File: config.mk
export PLATFORM = ihp-sg13g2
export DESIGN_NAME = video_daisy_bypass_sequencer
export DESIGN_NICKNAME = d
export VERILOG_FILES = /design/src/rtl/video_daisy_ctrl_pkg.sv /design/src/rtl/video_daisy_key_debounce.sv /design/src/rtl/video_daisy_bypass_sequencer.sv
export SDC_FILE = /design/constraint.sdc
export NUM_CORES = 1
export LEC_CHECK = 0
export BUFFER_PORTS_ARGS = -buffer_cell sg13g2_buf_2
export CAP_MARGIN = 20
export CORE_MARGIN = 24
export CORE_UTILIZATION = 50
export DETAILED_ROUTE_END_ITERATION = 8
export GPL_TIMING_DRIVEN = 0
export PLACE_DENSITY = 0.77
export SYNTH_ARGS = -nofsm -noshare
export SYNTH_HDL_FRONTEND = slang
export SYNTH_SLANG_ARGS = --single-unit
File: constraint.sdc
create_clock -name sys_clk -period 1.1 [get_ports sys_clk]
set_input_delay 0.33 -clock sys_clk [delete_from_list [all_inputs] [get_ports sys_clk]]
set_output_delay 0.33 -clock sys_clk [all_outputs]
set_load 0.005 [all_outputs]
File: src/rtl/video_daisy_ctrl_pkg.sv
// -----------------------------------------------------------------------------
// video_daisy_ctrl_pkg
// Shared definitions for the video daisy-chain bypass configuration sequencer:
// sequencer FSM state encoding, core index map along the chain, and the
// address of the per-core bypass control register.
// -----------------------------------------------------------------------------
package video_daisy_ctrl_pkg;

  typedef enum logic [1:0] {
    ST_IDLE  = 2'd0,
    ST_WRITE = 2'd1,
    ST_GAP   = 2'd2,
    ST_DONE  = 2'd3
  } seq_state_e;

  // Position of each core in the daisy chain (index 0 = first core).
  localparam int unsigned CORE_BAR      = 0;
  localparam int unsigned CORE_SPRITE   = 1;
  localparam int unsigned CORE_PACMAN   = 2;
  localparam int unsigned CORE_RGB2GRAY = 3;

  // Avalon-MM word address of the bypass control register in every core.
  localparam int unsigned BYPASS_REG_ADDR = 0;

endpackage

File: src/rtl/video_daisy_key_debounce.sv
// -----------------------------------------------------------------------------
// video_daisy_key_debounce
// Two-flop synchronizer plus counter-based debouncer for an active-low
// pushbutton. A level change is accepted once the synchronized key has
// differed from the stable state for DEBOUNCE_CYCLES consecutive samples.
//
// Ports:
//   clk_i          system clock
//   rst_i          synchronous active-high reset
//   key_n_i        raw pushbutton, active-low, asynchronous
//   press_pulse_o  one-cycle pulse when the stable state falls 1->0
// -----------------------------------------------------------------------------
module video_daisy_key_debounce #(
  parameter int unsigned DEBOUNCE_CYCLES = 1000000
) (
  input  logic clk_i,
  input  logic rst_i,
  input  logic key_n_i,
  output logic press_pulse_o
);

  localparam int unsigned CW = (DEBOUNCE_CYCLES > 1) ? $clog2(DEBOUNCE_CYCLES) : 1;
  localparam logic [CW-1:0] CNT_LAST = CW'(DEBOUNCE_CYCLES - 1);

  logic          key_meta_q;
  logic          key_sync_q;
  logic          stable_q, stable_d;
  logic [CW-1:0] cnt_q, cnt_d;
  logic          press_q, press_d;

  // Synchronizer resets to the released level so reset release never looks
  // like a press.
  always_ff @(posedge clk_i) begin
    if (rst_i) begin
      key_meta_q <= 1'b1;
      key_sync_q <= 1'b1;
    end else begin
      key_meta_q <= key_n_i;
      key_sync_q <= key_meta_q;
    end
  end

  always_comb begin
    stable_d = stable_q;
    cnt_d    = cnt_q;
    press_d  = 1'b0;
    if (key_sync_q == stable_q) begin
      cnt_d = '0;
    end else if (cnt_q == CNT_LAST) begin
      stable_d = ~stable_q;
      cnt_d    = '0;
      press_d  = stable_q;   // only the released->pressed edge is a press
    end else begin
      cnt_d = cnt_q + CW'(1);
    end
  end

  always_ff @(posedge clk_i) begin
    if (rst_i) begin
      stable_q <= 1'b1;
      cnt_q    <= '0;
      press_q  <= 1'b0;
    end else begin
      stable_q <= stable_d;
      cnt_q    <= cnt_d;
      press_q  <= press_d;
    end
  end

  assign press_pulse_o = press_q;

endmodule

File: src/rtl/video_daisy_bypass_sequencer.sv
// -----------------------------------------------------------------------------
// video_daisy_bypass_sequencer
// On a debounced key press, snapshots the switch-selected bypass bits and
// writes each bit to its core's Avalon-MM bypass register, one core at a
// time, with GAP_CYCLES idle cycles after each strobe.
//
// Ports:
//   sys_clk        system clock
//   sys_rst        synchronous active-high reset
//   key_n          raw pushbutton, active-low, asynchronous
//   bypass_sel     raw switch bits, asynchronous; bit i = bypass for core i
//   avs_address    shared register address (bypass register)
//   avs_writedata  shared write data, bit 0 = bypass value
//   avs_write      one-hot per-core write strobe
//   busy           high while a sequence is in progress
//   done           one-cycle pulse when a sequence completes
//   applied_sel    bypass bits from the last completed sequence
//
// Build option:
//   VIDEO_DAISY_AUTO_UPDATE_EN  when defined, a sequence also starts from IDLE
//                               whenever the synchronized switches differ
//                               from applied_sel.
// -----------------------------------------------------------------------------
module video_daisy_bypass_sequencer
  import video_daisy_ctrl_pkg::*;
#(
  parameter int unsigned NUM_CORE        = 4,
  parameter int unsigned AW              = 1,
  parameter int unsigned DW              = 32,
  parameter int unsigned DEBOUNCE_CYCLES = 1000000,
  parameter int unsigned GAP_CYCLES      = 2
) (
  input  logic                sys_clk,
  input  logic                sys_rst,
  input  logic                key_n,
  input  logic [NUM_CORE-1:0] bypass_sel,
  output logic [AW-1:0]       avs_address,
  output logic [DW-1:0]       avs_writedata,
  output logic [NUM_CORE-1:0] avs_write,
  output logic                busy,
  output logic                done,
  output logic [NUM_CORE-1:0] applied_sel
);

  localparam int unsigned IW       = (NUM_CORE > 1) ? $clog2(NUM_CORE) : 1;
  localparam int unsigned GW       = (GAP_CYCLES > 1) ? $clog2(GAP_CYCLES) : 1;
  localparam int unsigned GAP_LAST = (GAP_CYCLES > 0) ? GAP_CYCLES - 1 : 0;
  localparam logic [IW-1:0] IDX_LAST = IW'(NUM_CORE - 1);

  logic                press_pulse;
  logic                start;
  logic [NUM_CORE-1:0] sel_meta_q;
  logic [NUM_CORE-1:0] sel_sync_q;

  seq_state_e          state_q, state_d;
  logic [IW-1:0]       idx_q, idx_d;
  logic [GW-1:0]       gap_q, gap_d;
  logic [NUM_CORE-1:0] shadow_q, shadow_d;
  logic [NUM_CORE-1:0] write_q, write_d;
  logic [DW-1:0]       wdata_q, wdata_d;
  logic                busy_q, busy_d;
  logic                done_q, done_d;
  logic [NUM_CORE-1:0] applied_q, applied_d;

  video_daisy_key_debounce #(
    .DEBOUNCE_CYCLES (DEBOUNCE_CYCLES)
  ) u_key_debounce (
    .clk_i         (sys_clk),
    .rst_i         (sys_rst),
    .key_n_i       (key_n),
    .press_pulse_o (press_pulse)
  );

  always_ff @(posedge sys_clk) begin
    if (sys_rst) begin
      sel_meta_q <= '0;
      sel_sync_q <= '0;
    end else begin
      sel_meta_q <= bypass_sel;
      sel_sync_q <= sel_meta_q;
    end
  end

`ifdef VIDEO_DAISY_AUTO_UPDATE_EN
  // Compare against applied_d so the value committed on the DONE edge is
  // already seen and a finished sequence does not immediately retrigger.
  logic auto_q;

  always_ff @(posedge sys_clk) begin
    if (sys_rst) begin
      auto_q <= 1'b0;
    end else begin
      auto_q <= (sel_sync_q != applied_d);
    end
  end

  assign start = press_pulse | auto_q;
`else
  assign start = press_pulse;
`endif

  always_comb begin
    state_d   = state_q;
    idx_d     = idx_q;
    gap_d     = gap_q;
    shadow_d  = shadow_q;
    applied_d = applied_q;
    wdata_d   = wdata_q;

    case (state_q)
      ST_IDLE: begin
        if (start) begin
          shadow_d = sel_sync_q;
          idx_d    = '0;
          state_d  = ST_WRITE;
        end
      end
      ST_WRITE: begin
        gap_d = '0;
        if (GAP_CYCLES != 0) begin
          state_d = ST_GAP;
        end else if (idx_q == IDX_LAST) begin
          state_d = ST_DONE;
        end else begin
          idx_d   = idx_q + IW'(1);
          state_d = ST_WRITE;
        end
      end
      ST_GAP: begin
        if (gap_q == GW'(GAP_LAST)) begin
          if (idx_q == IDX_LAST) begin
            state_d = ST_DONE;
          end else begin
            idx_d   = idx_q + IW'(1);
            state_d = ST_WRITE;
          end
        end else begin
          gap_d = gap_q + GW'(1);
        end
      end
      ST_DONE: begin
        state_d = ST_IDLE;
      end
      default: begin
        state_d = ST_IDLE;
      end
    endcase

    // Outputs are registered from the next state so each is glitch-free and
    // aligned with the state it belongs to.
    write_d = (state_d == ST_WRITE) ? (NUM_CORE'(1) << idx_d) : '0;
    if (state_d == ST_WRITE) begin
      wdata_d = DW'(shadow_d[idx_d]);
    end
    busy_d = (state_d != ST_IDLE);
    done_d = (state_d == ST_DONE);
    if (state_d == ST_DONE) begin
      applied_d = shadow_d;
    end
  end

  always_ff @(posedge sys_clk) begin
    if (sys_rst) begin
      state_q   <= ST_IDLE;
      idx_q     <= '0;
      gap_q     <= '0;
      shadow_q  <= '0;
      write_q   <= '0;
      wdata_q   <= '0;
      busy_q    <= 1'b0;
      done_q    <= 1'b0;
      applied_q <= '0;
    end else begin
      state_q   <= state_d;
      idx_q     <= idx_d;
      gap_q     <= gap_d;
      shadow_q  <= shadow_d;
      write_q   <= write_d;
      wdata_q   <= wdata_d;
      busy_q    <= busy_d;
      done_q    <= done_d;
      applied_q <= applied_d;
    end
  end

  assign avs_address   = AW'(BYPASS_REG_ADDR);
  assign avs_writedata = wdata_q;
  assign avs_write     = write_q;
  assign busy          = busy_q;
  assign done          = done_q;
  assign applied_sel   = applied_q;

endmodule

Yosys cells after proc, flatten, opt, wreduce, memory -nomap -nowiden

Index checks and enable logic that the tools add are counted.
Widths: inputs -> output; s select.

Flip-flop bits (word level): 52

Reduce and logical (&&, ||, !) cells: 7
Eq/ne operators: 8
Add/subtract/negate cells: 3
$lt $le $gt $ge: 1
Mux-type cells: 14
Shift-type cells: 1
Bitwise logic cells: 4

Operators with widths:

| operator              | count |
|---|---|
| $add 20x1->20 const B | 1 |
| $eq 20x20->1 const B  | 1 |
| $mux 2                | 6 |
| $eq 2x2->1 const B    | 4 |
| $mux 4                | 2 |
| $pmux 2 s4            | 1 |
| $reduce_or 3->1       | 2 |
| $eq 2x1->1 const B    | 2 |
| $not 1->1             | 4 |
| $pmux 2 s2            | 1 |
| $reduce_bool 2->1     | 2 |
| $shl 1x2->4 const A   | 1 |
| $lt 2x3->1 const B    | 1 |
| $add 2x1->2 const B   | 1 |
| $bmux 1 s2            | 1 |
| $logic_not 2->1       | 1 |
| $mux 1                | 2 |
| $pmux 1 s2            | 1 |
| $reduce_and 2->1      | 1 |
| $reduce_or 2->1       | 1 |
| $add 1x1->1 const B   | 1 |
| $eq 1x1->1            | 1 |

Logic depth before layout (Yosys ltp)

Gate-level depths: netlist (run 1).

Depth in word-level cells: 7
Depth in mapped cells: 7
Gate-level depth less buffers: 5

Cells and area by module

A second synthesis (run 1) with hierarchy kept.

Cells, all modules: 261
Area, all modules: 4541.4 um2

By module, submodules not included:

| module                       | cells each | area an instance (um2) | instances |
|---|---|---|---|
| video_daisy_bypass_sequencer | 142        | 2396.8                 | 1 |
| video_daisy_key_debounce     | 119        | 2144.6                 | 1 |

Least setup slack after synthesis (run 1)

OpenSTA, ideal clock, no wires.

Kind: register to register
Start: register u_key_debounce.cnt_q[0]
End: register u_key_debounce.cnt_q[17]
Required time: 980 ps
Stages on the path, launching flop included: 7
Data arrival time: 1028 ps
Slack: -49 ps
Cells stage by stage: dfrbpq_1 > nand4_1 > nor3_2 > buf_8 > nand4_1 > xor2_1 > nor2_2

Word-level cells in the longest chain between the ends: 2

Ends and longest elaborated chain:

| what                                                                  | line                           | source |
|---|---|---|
| from (decl)                                                           | video_daisy_key_debounce.sv:28 | `logic [CW-1:0] cnt_q, cnt_d;` |
| from (signal assigned)                                                | video_daisy_key_debounce.sv:65 | `cnt_q <= cnt_d;` |
| parallel branches: the longest is 2 deep, another holds $add 20x1->20 | --                             |  |

Several ways; the timed one is not identified.
A chain may end at the register's enable or synchronous reset.

Worst setup path in the final report (run 1)

Start: register u_key_debounce.cnt_q[3]
End: register u_key_debounce.cnt_q[10]

The elaborated chain is that of the path after synthesis.

==> results of run 1 <==
## placed cells by master, fill, tap and decap left out
cell type / instances
a21oi_1: 10
a21oi_2: 1
a221oi_1: 1
a22oi_1: 2
and2_1: 7
and3_1: 2
buf_1: 56
buf_16: 5
buf_2: 22
buf_4: 9
buf_8: 4
dfrbpq_1: 46
dfrbpq_2: 6
inv_1: 16
mux2_1: 5
nand2_1: 12
nand2_2: 3
nand2b_1: 5
nand2b_2: 2
nand3_1: 7
nand3b_1: 2
nand4_1: 7
nor2_1: 19
nor2_2: 22
nor2b_1: 9
nor2b_2: 1
nor3_1: 6
nor3_2: 3
nor4_1: 1
nor4_2: 2
o21ai_1: 7
or2_1: 3
tiehi: 52
tielo: 32
xnor2_1: 10
xor2_1: 11
## routing by layer
layer   part of all wire (%)  track usage (%)  routed length, um  vias up
Metal5                     0                0                  0        -
Metal4                   2.6                0                200        0
Metal3                    44             8.15               3370       46
Metal2                    53             13.0               4090      771
Metal1                     -                -                  -     1068
## cell families after synthesis
kind of cell | after synthesis | share of synthesized area, %
xor gates and xnor gates | 21 | 6.64
AOI/OAI and AO/OA | 21 | 4.35
DFF | 52 | 55.5
and+or+nand+nor | 113 | 22.1
buffers and inverters | 51 | 9.13
muxes | 5 | 1.98
other | 2 | 0.316
## path summary, 6_finish.rpt
| kind | endpoint | slack [ns] | start |
|---|---|---|---|
| setup / recovery | u_key_debounce.cnt_q[10]$_SDFF_PP0_ | -0.11 | u_key_debounce.cnt_q[3]$_SDFF_PP0_ |
| hold / removal | sel_meta_q[2]$_SDFF_PP0_ | 0.25 | bypass_sel[2] |
| setup reg to reg | u_key_debounce.cnt_q[10]$_SDFF_PP0_ | -0.11 | u_key_debounce.cnt_q[3]$_SDFF_PP0_ |
| hold reg to reg | sel_sync_q[1]$_SDFF_PP0_ | 0.26 | sel_meta_q[1]$_SDFF_PP0_ |
## cell usage after synthesis (all sizes together) (2+ instances only)
cell and number:
a21oi 11, a22oi 2, and2 7, and3 2, buf 39, dfrbpq 52
inv 12, mux2 5, nand2 15, nand2b 7, nand3 7, nand3b 2
nand4 7, nor2 41, nor2b 10, nor3 9, nor4 3, o21ai 7
or2 3, xnor2 10, xor2 11
## sequential cells by signal, summed over array words and instances, names as in the netlist, 2 cells and up
| signal | flops |
|---|---|
| idx_q | 2 |
| shadow_q | 4 |
| applied_sel | 4 |
| avs_write | 4 |
| u_key_debounce.cnt_q | 20 |
| sel_sync_q | 4 |
| state_q | 2 |
| sel_meta_q | 4 |
## critical path, delay by kind of cell (launching register included)
family / cells / cell delay (ns)
buffers and inverters: 5 / 0.46
flip-flops: 1 / 0.19
AND/OR/NAND/NOR: 5 / 0.45
## area by class of cell
type                    count  share of cell area (%)
flip-flops and latches     52                    42.5
multi-input cells         160                    28.3
tie cells                  84                    10.1
repair buffers             48                    9.80
plain buffers              36                    5.25
clock buffers              12                    2.53
inverters                  12                    1.09
clock inverters             4                   0.362
## power by group through the flow
stage               registers (mW)  logic, mW  clock network (mW)
CTS                           2.55      0.104               0.779
floorplan                     2.59     0.0756                   0
finish                        2.56      0.117               0.747
global placement              2.59     0.0887                   0
detailed placement            2.59     0.0930                   0
global route                  2.55      0.136               0.852
## through the flow
stage	utilization, %	instance area [um2]
global placement	61.6	5340
CTS	68.4	5930
detailed placement	62.4	5410
global route	69.5	6020
floorplan	-	5190
finish	69.5	6020
## timing repair
item,in CTS,in global routing
setup buffers,24,6
cloned,0,0
setup endpoints to repair,33,27
pin swaps,9,14
gates resized for setup,37,13
==> metrics.csv, run 1 <==
metric,value,unit
power.density,568,nW/um2
seq_power_share,74.8,%
startpoint_type,flip-flop,
slowest_delay,0.19,ns
yosysWarnings,1,
grt_usage,5.14,%
maxCapViolCount,0,
comb_power_share,3.4,%
crit_fanout,8,
firstDrtPassIters,4,
yosysTopAreaCell,dfrbpq_1,
regArea,2560,um2
grt_pass1_wl,11600,um
numCtsBuffers,9,
rr_worst_depth,10,
die_w,144,um
io_pins,50,
end_kind,flip-flop,
status,"complete, but fails checks",
slew_headroom,91.5,%
place_hpwl,5550,um
antenna_found_initial,0,
max_freq,829,MHz
layout_setup_ws,-0.106,ns
rsz0062_at_grt,yes,
crit_path_top_delay_cell,dfrbpq_1,
tightest_slew,0.214,ns
clockPowerShare,21.8,%
setup_viol,19,
core_area,8670,um2
grt_overflow_total,0,
final_cell_count_no_fill,408,
total_power,3.42,mW
timing.setup.tns,-1.27,ns
well_tap_count,0,
drive_gt1_share,19.6,%
wire_per_inst,18.8,um
cp.arrival,1.32,ns
synthTopCellsByArea,"dfrbpq_1 56%, buf_1 5.7%, nor2_1 4.7%",
postRouteAntennaNets,0,
violations,setup timing,
leakage,198,nW
place_congestion,0.519,
grt_pass1_vias,1853,
viasPerCell,4.62,
yosys_most_used_dff,dfrbpq_1,
cts_sinks,52,
worstPathCellList,nand4_1 -> buf_1 -> nor2_2 -> nand4_1 -> buf_1 -> nand2b_2 -> buf_16 -> buf_16 -> buf_16 -> nor2_2,
dp_cells,373,
hp-class,in -> reg,
die_h,144,um
drc,0,
cts.path.max_buffers,2,
drt-initial-drc-count,138,
routed_wl,7660,um
synth_area,4590,um2
hold_violations,0,
area_growth,31.2,%
internal_power,2.94,mW
netSwitchingPower,0.475,mW
yosysTopAreaCellShare,55.5,%
cts_tree,done,
cts_root_buffer,buf_4,
ys_seq_elements,52,
dp_slack,-0.706,ns
path_clk_slew,0.05,ns
clk_latency,0.23,ns
grt_max_degree,9,
htreeDepth,3,
fin_nets,410,
vias,1885,
synth.distinct_cells,30,
fin_skew,0.00881,ns
cts_hold_buf,0,
rows,24,
syn_area_per_cell,17.3,um2
fanout_violations,0,
fin_crit_sh,110,%
p_sw_share,13.9,%
antennaDiodeCount,0,
path_class,reg -> reg,
netlist_instances,265,
seq_area_frac_synth,55.5,%
portBuffers,17,
cp.required,1.22,ns
slew_violations,0,
final.min_clock_period,1.21,ns
cp_common_cell,buf_16,
min_path_cells,2,
die_area,20700,um2
initial_utilization,53.0,%
irDropWorstVdd,4.39,mV
multi_input_area,1710,um2
fin_hold_ws,0.247,ns
fillCellCount,406,
Note: power is estimated with default switching activity, not from simulation.
==> run 2, diff against run 1 <==
- CORE_UTILIZATION: 50 -> 60
- PLACE_DENSITY: 0.77 -> 0.87
- clock period: 1.1 -> 1.55 ns (I/O delays scaled with it)
==> run 2 against run 1 <==
  * The flow now finishes without violations
  * Non-clock buffer count fell by 14
  * Count of clock-buffer cells in the layout fell by 3
  * Utilization rose by 7.6 points
  * Wire length fell by 3.1%
  * Critical path type unchanged
  * Largest cell class unchanged
  * Largest power group unchanged
==> metrics.csv, run 2 (synthesized netlist as in run 1, its figures left out) <==
metric,value,unit
firstDrtPassIters,5,
tightest_slew,0.348,ns
largest_reg_flops,20,
cp.required,1.66,ns
slowest_delay,0.24,ns
min_path_cells,1,
setup_viol,0,
cts.path.max_buffers,2,
layout_common_cells,"52 x dfrbpq_1, 52 x tiehi, 48 x buf_1",
core_area,7260,um2
drive_gt1_share,11.5,%
dp_slack,-0.312,ns
irDropWorstVdd,3.63,mV
grt_pass1_vias,1859,
maxCapViolCount,0,
leakage,135,nW
layout_setup_ws,0.0991,ns
slew_violations,0,
cts_sinks,52,
timing.setup.tns,0,ns
antenna_found_initial,0,
initial_utilization,63.2,%
grt_max_degree,9,
r2r-end,u_key_debounce.cnt_q[18]$_SDFF_PP0_,
final.min_clock_period,1.45,ns
fin_skew,0.00604,ns
cp.arrival,1.56,ns
grt_usage,5.87,%
r2r_slack,0.1,ns
startpoint_type,flip-flop,
rr_worst_depth,8,
fin_crit_sh,93.6,%
rows,22,
fin_util,77.0,%
cts_tree,done,
area_growth,21.9,%
routed_wl,7420,um
viasPerCell,4.65,
place_hpwl,5990,um
postLayoutCellArea,5600,um2
crit_fanout,8,
largest_register,u_key_debounce.cnt_q,
io_pins,50,
drt-initial-drc-count,95,
grt_pass1_wl,11600,um
hp-class,reg -> reg,
portBuffers,17,
clk_latency,0.23,ns
antennaDiodeCount,0,
drc,0,
power.density,427,nW/um2
postRouteAntennaNets,0,
path_clk_slew,0.05,ns
slew_headroom,86.1,%
die_h,135,um
crit_path_top_delay_cell,dfrbpq_1,
grt_overflow_total,0,
fanout_violations,0,
fin_hold_ws,0.262,ns
well_tap_count,0,
worstHoldEndpoint,sel_sync_q[2]$_SDFF_PP0_,
hold_violations,0,
rr_startpoint,u_key_debounce.cnt_q[0]$_SDFF_PP0_,
cts_root_buffer,buf_4,
hold_start,sel_meta_q[2]$_SDFF_PP0_,
placed_area,5400,um2
fin_nets,396,
die_w,135,um
vias,1820,
status,finished clean,
worstPathCellList,nand4_1 -> buf_1 -> nor3_2 -> buf_8 -> buf_1 -> nand4_1 -> xor2_1 -> nor2_2,
max_freq,689,MHz
end_kind,flip-flop,
die_area,18300,um2
path_class,reg -> reg,
place_congestion,0.501,
htreeDepth,3,
wire_per_inst,19.0,um
numCtsBuffers,9,
run 2: per-stage QoR:
stage,std cells,total power [mW]
2_1_floorplan,347,1.89
3_3_place_gp,364,1.90
3_5_place_dp,373,1.91
4_1_cts,388,2.39
5_1_grt,391,2.46
6_report,391,2.39
run 2: where the power goes:
group / internal [mW] / switching (mW)
clock: 0.222 / 0.278
combinational: 0.0284 / 0.0473
sequential: 1.81 / 0.00335
run 2: how the worst max path moves through the flow:
stage          slack (ns)                                   to                               start
5_1_grt             -0.04  u_key_debounce.cnt_q[18]$_SDFF_PP0_  u_key_debounce.cnt_q[0]$_SDFF_PP0_
2_1_floorplan        0.40  u_key_debounce.cnt_q[17]$_SDFF_PP0_  u_key_debounce.cnt_q[0]$_SDFF_PP0_
3_3_place_gp         0.25  u_key_debounce.cnt_q[13]$_SDFF_PP0_                             sys_rst
3_5_place_dp        -0.31  u_key_debounce.cnt_q[17]$_SDFF_PP0_  u_key_debounce.cnt_q[0]$_SDFF_PP0_
6_report              0.1  u_key_debounce.cnt_q[18]$_SDFF_PP0_  u_key_debounce.cnt_q[0]$_SDFF_PP0_
4_1_cts              0.03  u_key_debounce.cnt_q[17]$_SDFF_PP0_  u_key_debounce.cnt_q[0]$_SDFF_PP0_
run 2: what timing repair did:
| item | in CTS | in global routing |
|---|---|---|
| pin swaps | 1 | 2 |
| hold buffers | 0 | 0 |
| setup endpoints to repair | 10 | 10 |
| setup buffers | 2 | 3 |
| resized for setup | 1 | 1 |
| cloned | 0 | 0 |
run 2: area by class of cell:
type	count	area, um2
Inverter	12	65.3
Sequential cell	52	2550
Timing Repair Buffer	31	259
Multi-Input combinational cell	160	1610
Clock buffer	9	131
Tie cell	84	610
Fill cell	298	1670
Clock inverter	4	21.8
Buffer	39	354
run 2: critical path, delay by kind of cell, from the launching register on:
| family | cells | cell delay, ns |
|---|---|---|
| DFF | 1 | 0.24 |
| and+or+nand+nor | 4 | 0.54 |
| buffers and inverters | 3 | 0.42 |
| xor gates and xnor gates | 1 | 0.14 |
run 2: routing by layer:
metal | global-route usage [%] | vias to the layer above | routed length [um]
Metal1 | - | 1037 | -
Metal2 | 15.2 | 754 | 4080
Metal3 | 8.97 | 29 | 3210
Metal4 | 0 | 0 | 133
Metal5 | 0 | - | 0
==> run 3, diff against run 2 <==
- ABC_AREA: not set -> 1
- CORE_MARGIN: 24 -> 18
- CORE_UTILIZATION: 60 -> 59
- SLEW_MARGIN: not set -> 10
==> run 3 against run 2 <==
  * The flow now finishes with violations (setup timing)
  * Sequential share of layout area up 0.82 points
  * Clock skew up 0.0074 ns
  * Sequential cell count unchanged
  * Via count up 8.5%
  * Wire length up 2.1%
  * Worst hold slack better by 0.0025 ns
  * Critical path type unchanged
  * Largest cell class unchanged
  * Highest routed layer is now Metal5
  * Count of clock-buffer cells in the layout unchanged
==> metrics.csv, run 3 <==
metric,value,unit
status,"complete, but fails checks",
violations,setup timing,
rsz0062_at_grt,yes,
yosysTopAreaCellShare,60.1,%
fin_crit_sh,110,%
fillCellCount,286,
fin_nets,420,
core_area,7030,um2
wire_per_inst,18.3,um
synth_area,4240,um2
netlist_instances,264,
clk_latency,0.24,ns
setup_viol,7,
cp.required,1.66,ns
place_congestion,0.509,
total_power,2.40,mW
slew_headroom,91.3,%
die_area,14600,um2
synthTopCellsByArea,"dfrbpq_1 60%, nor2_1 7.2%, buf_1 6.2%",
yosys_most_used_dff,dfrbpq_1,
cts.path.max_buffers,2,
layout_common_cells,"71 x buf_1, 52 x tiehi, 50 x dfrbpq_1",
fin_hold_ws,0.264,ns
synthTopCellsByCount,"52 x dfrbpq_1, 42 x nor2_1, 36 x buf_1, 32 x inv_1, 20 x nor3_1",
placed_area,5030,um2
hp-class,reg -> reg,
hold_violations,0,
io_pins,50,
viasPerCell,4.76,
final.min_clock_period,1.71,ns
syn_area_per_cell,16.1,um2
postRouteAntennaNets,0,
drc,0,
fanout_violations,0,
end_kind,flip-flop,
grt_pass1_wl,11300,um
dp_cells,368,
largest_reg_flops,20,
path_class,reg -> reg,
max_freq,585,MHz
htreeDepth,3,
leakage,121,nW
grt_overflow_total,0,
maxCapViolCount,0,
firstDrtPassIters,4,
cts_root_buffer,buf_4,
ys_seq_elements,52,
seq_area_frac_synth,60.1,%
grt_usage,7.00,%
cts_sinks,52,
yosysMostFrequentCell,dfrbpq_1,
routed_wl,7580,um
vias,1974,
synth.distinct_cells,23,
antennaDiodeCount,0,
path_clk_slew,0.05,ns
crit_fanout,3,
yosysTopAreaCell,dfrbpq_1,
portBuffers,17,
die_h,121,um
startpoint_type,flip-flop,
initial_utilization,60.4,%
grt_pass1_vias,1925,
mostFrequentLayoutCell,buf_1,
cts_tree,done,
cts_hold_buf,0,
yosysWarnings,1,
well_tap_count,0,
postLayoutCellArea,5500,um2
place_hpwl,4920,um
final_cell_count_no_fill,415,
power.density,435,nW/um2
rows,22,
grt_max_degree,9,
timing.setup.tns,-0.681,ns
drt-initial-drc-count,113,
fin_skew,0.0134,ns
dp_slack,-0.264,ns
fin_util,78.4,%
tightest_slew,0.218,ns
cp.arrival,1.82,ns
area_growth,29.8,%
largest_register,u_key_debounce.cnt_q,
die_w,121,um
irDropWorstVdd,5.69,mV
antenna_found_initial,0,
drive_gt1_share,12.8,%
slew_violations,0,
numCtsBuffers,9,
layout_setup_ws,-0.158,ns
[run 3: cell type report]
cell class	instances	area, um2	share of cell area (%)
Timing Repair Buffer	56	455	8.27
Inverter	33	187	3.39
Tie cell	84	610	11.1
Clock buffer	9	131	2.37
Multi-Input combinational cell	141	1290	23.4
Sequential cell	52	2550	46.3
Clock inverter	4	21.8	0.396
Buffer	36	261	4.75
[run 3: power breakdown]
group / total, mW / switching [mW] / internal, mW
Combinational: 0.0749 / 0.0467 / 0.0282
Sequential: 1.81 / 0.00188 / 1.81
Clock: 0.507 / 0.285 / 0.222
Total: 2.40 / 0.334 / 2.06
[run 3: cells by family (layout without fill, tap and decap cells)]
| family | after synthesis | count (layout) | synth area share, % |
|---|---|---|---|
| xor+xnor | 1 | 1 | 0.342 |
| flops | 52 | 52 | 60.1 |
| buf+inv | 69 | 138 | 10.4 |
| compound gates | 22 | 22 | 4.79 |
| simple gates | 118 | 118 | 24.0 |
| other cells | 2 | 84 | 0.342 |
[run 3: critical path, cell delays in order, from the launching register on]
cell,delay [ns]
dfrbpq_2,0.20
nand2_2,0.06
nor3_2,0.11
nand4_1,0.12
buf_2,0.12
nor3_2,0.09
buf_1,0.10
buf_1,0.08
buf_1,0.08
buf_1,0.07
buf_1,0.06
buf_1,0.06
buf_1,0.07
buf_1,0.07
buf_2,0.09
nand2_2,0.04
inv_1,0.05
nor2_1,0.05
nor3_2,0.06
[run 3: path summary, 6_finish.rpt]
check	from	to	slack [ns]	cells past startpoint
max reg2reg	u_key_debounce.cnt_q[0]$_SDFF_PP0_	u_key_debounce.cnt_q[10]$_SDFF_PP0_	-0.16	18
min	sel_meta_q[2]$_SDFF_PP0_	sel_sync_q[2]$_SDFF_PP0_	0.26	1
max	u_key_debounce.cnt_q[0]$_SDFF_PP0_	u_key_debounce.cnt_q[10]$_SDFF_PP0_	-0.16	18
min reg2reg	sel_meta_q[2]$_SDFF_PP0_	sel_sync_q[2]$_SDFF_PP0_	0.26	1
[run 3: repair_timing]
action                                  CTS  global route
setup buffers                            18            24
pin swaps                                 9            11
resized for setup                        10            11
endpoints found under the setup margin   13            18
[run 3: layer usage]
| metal | routed length, um | part of all wire (%) | GRT usage [%] | up-vias |
|---|---|---|---|---|
| Metal1 | - | - | - | 1064 |
| Metal2 | 4230 | 56 | 19.2 | 831 |
| Metal3 | 2880 | 38 | 9.92 | 77 |
| Metal4 | 468 | 6.2 | 0 | 2 |
| Metal5 | 2 | 0.026 | 0 | - |
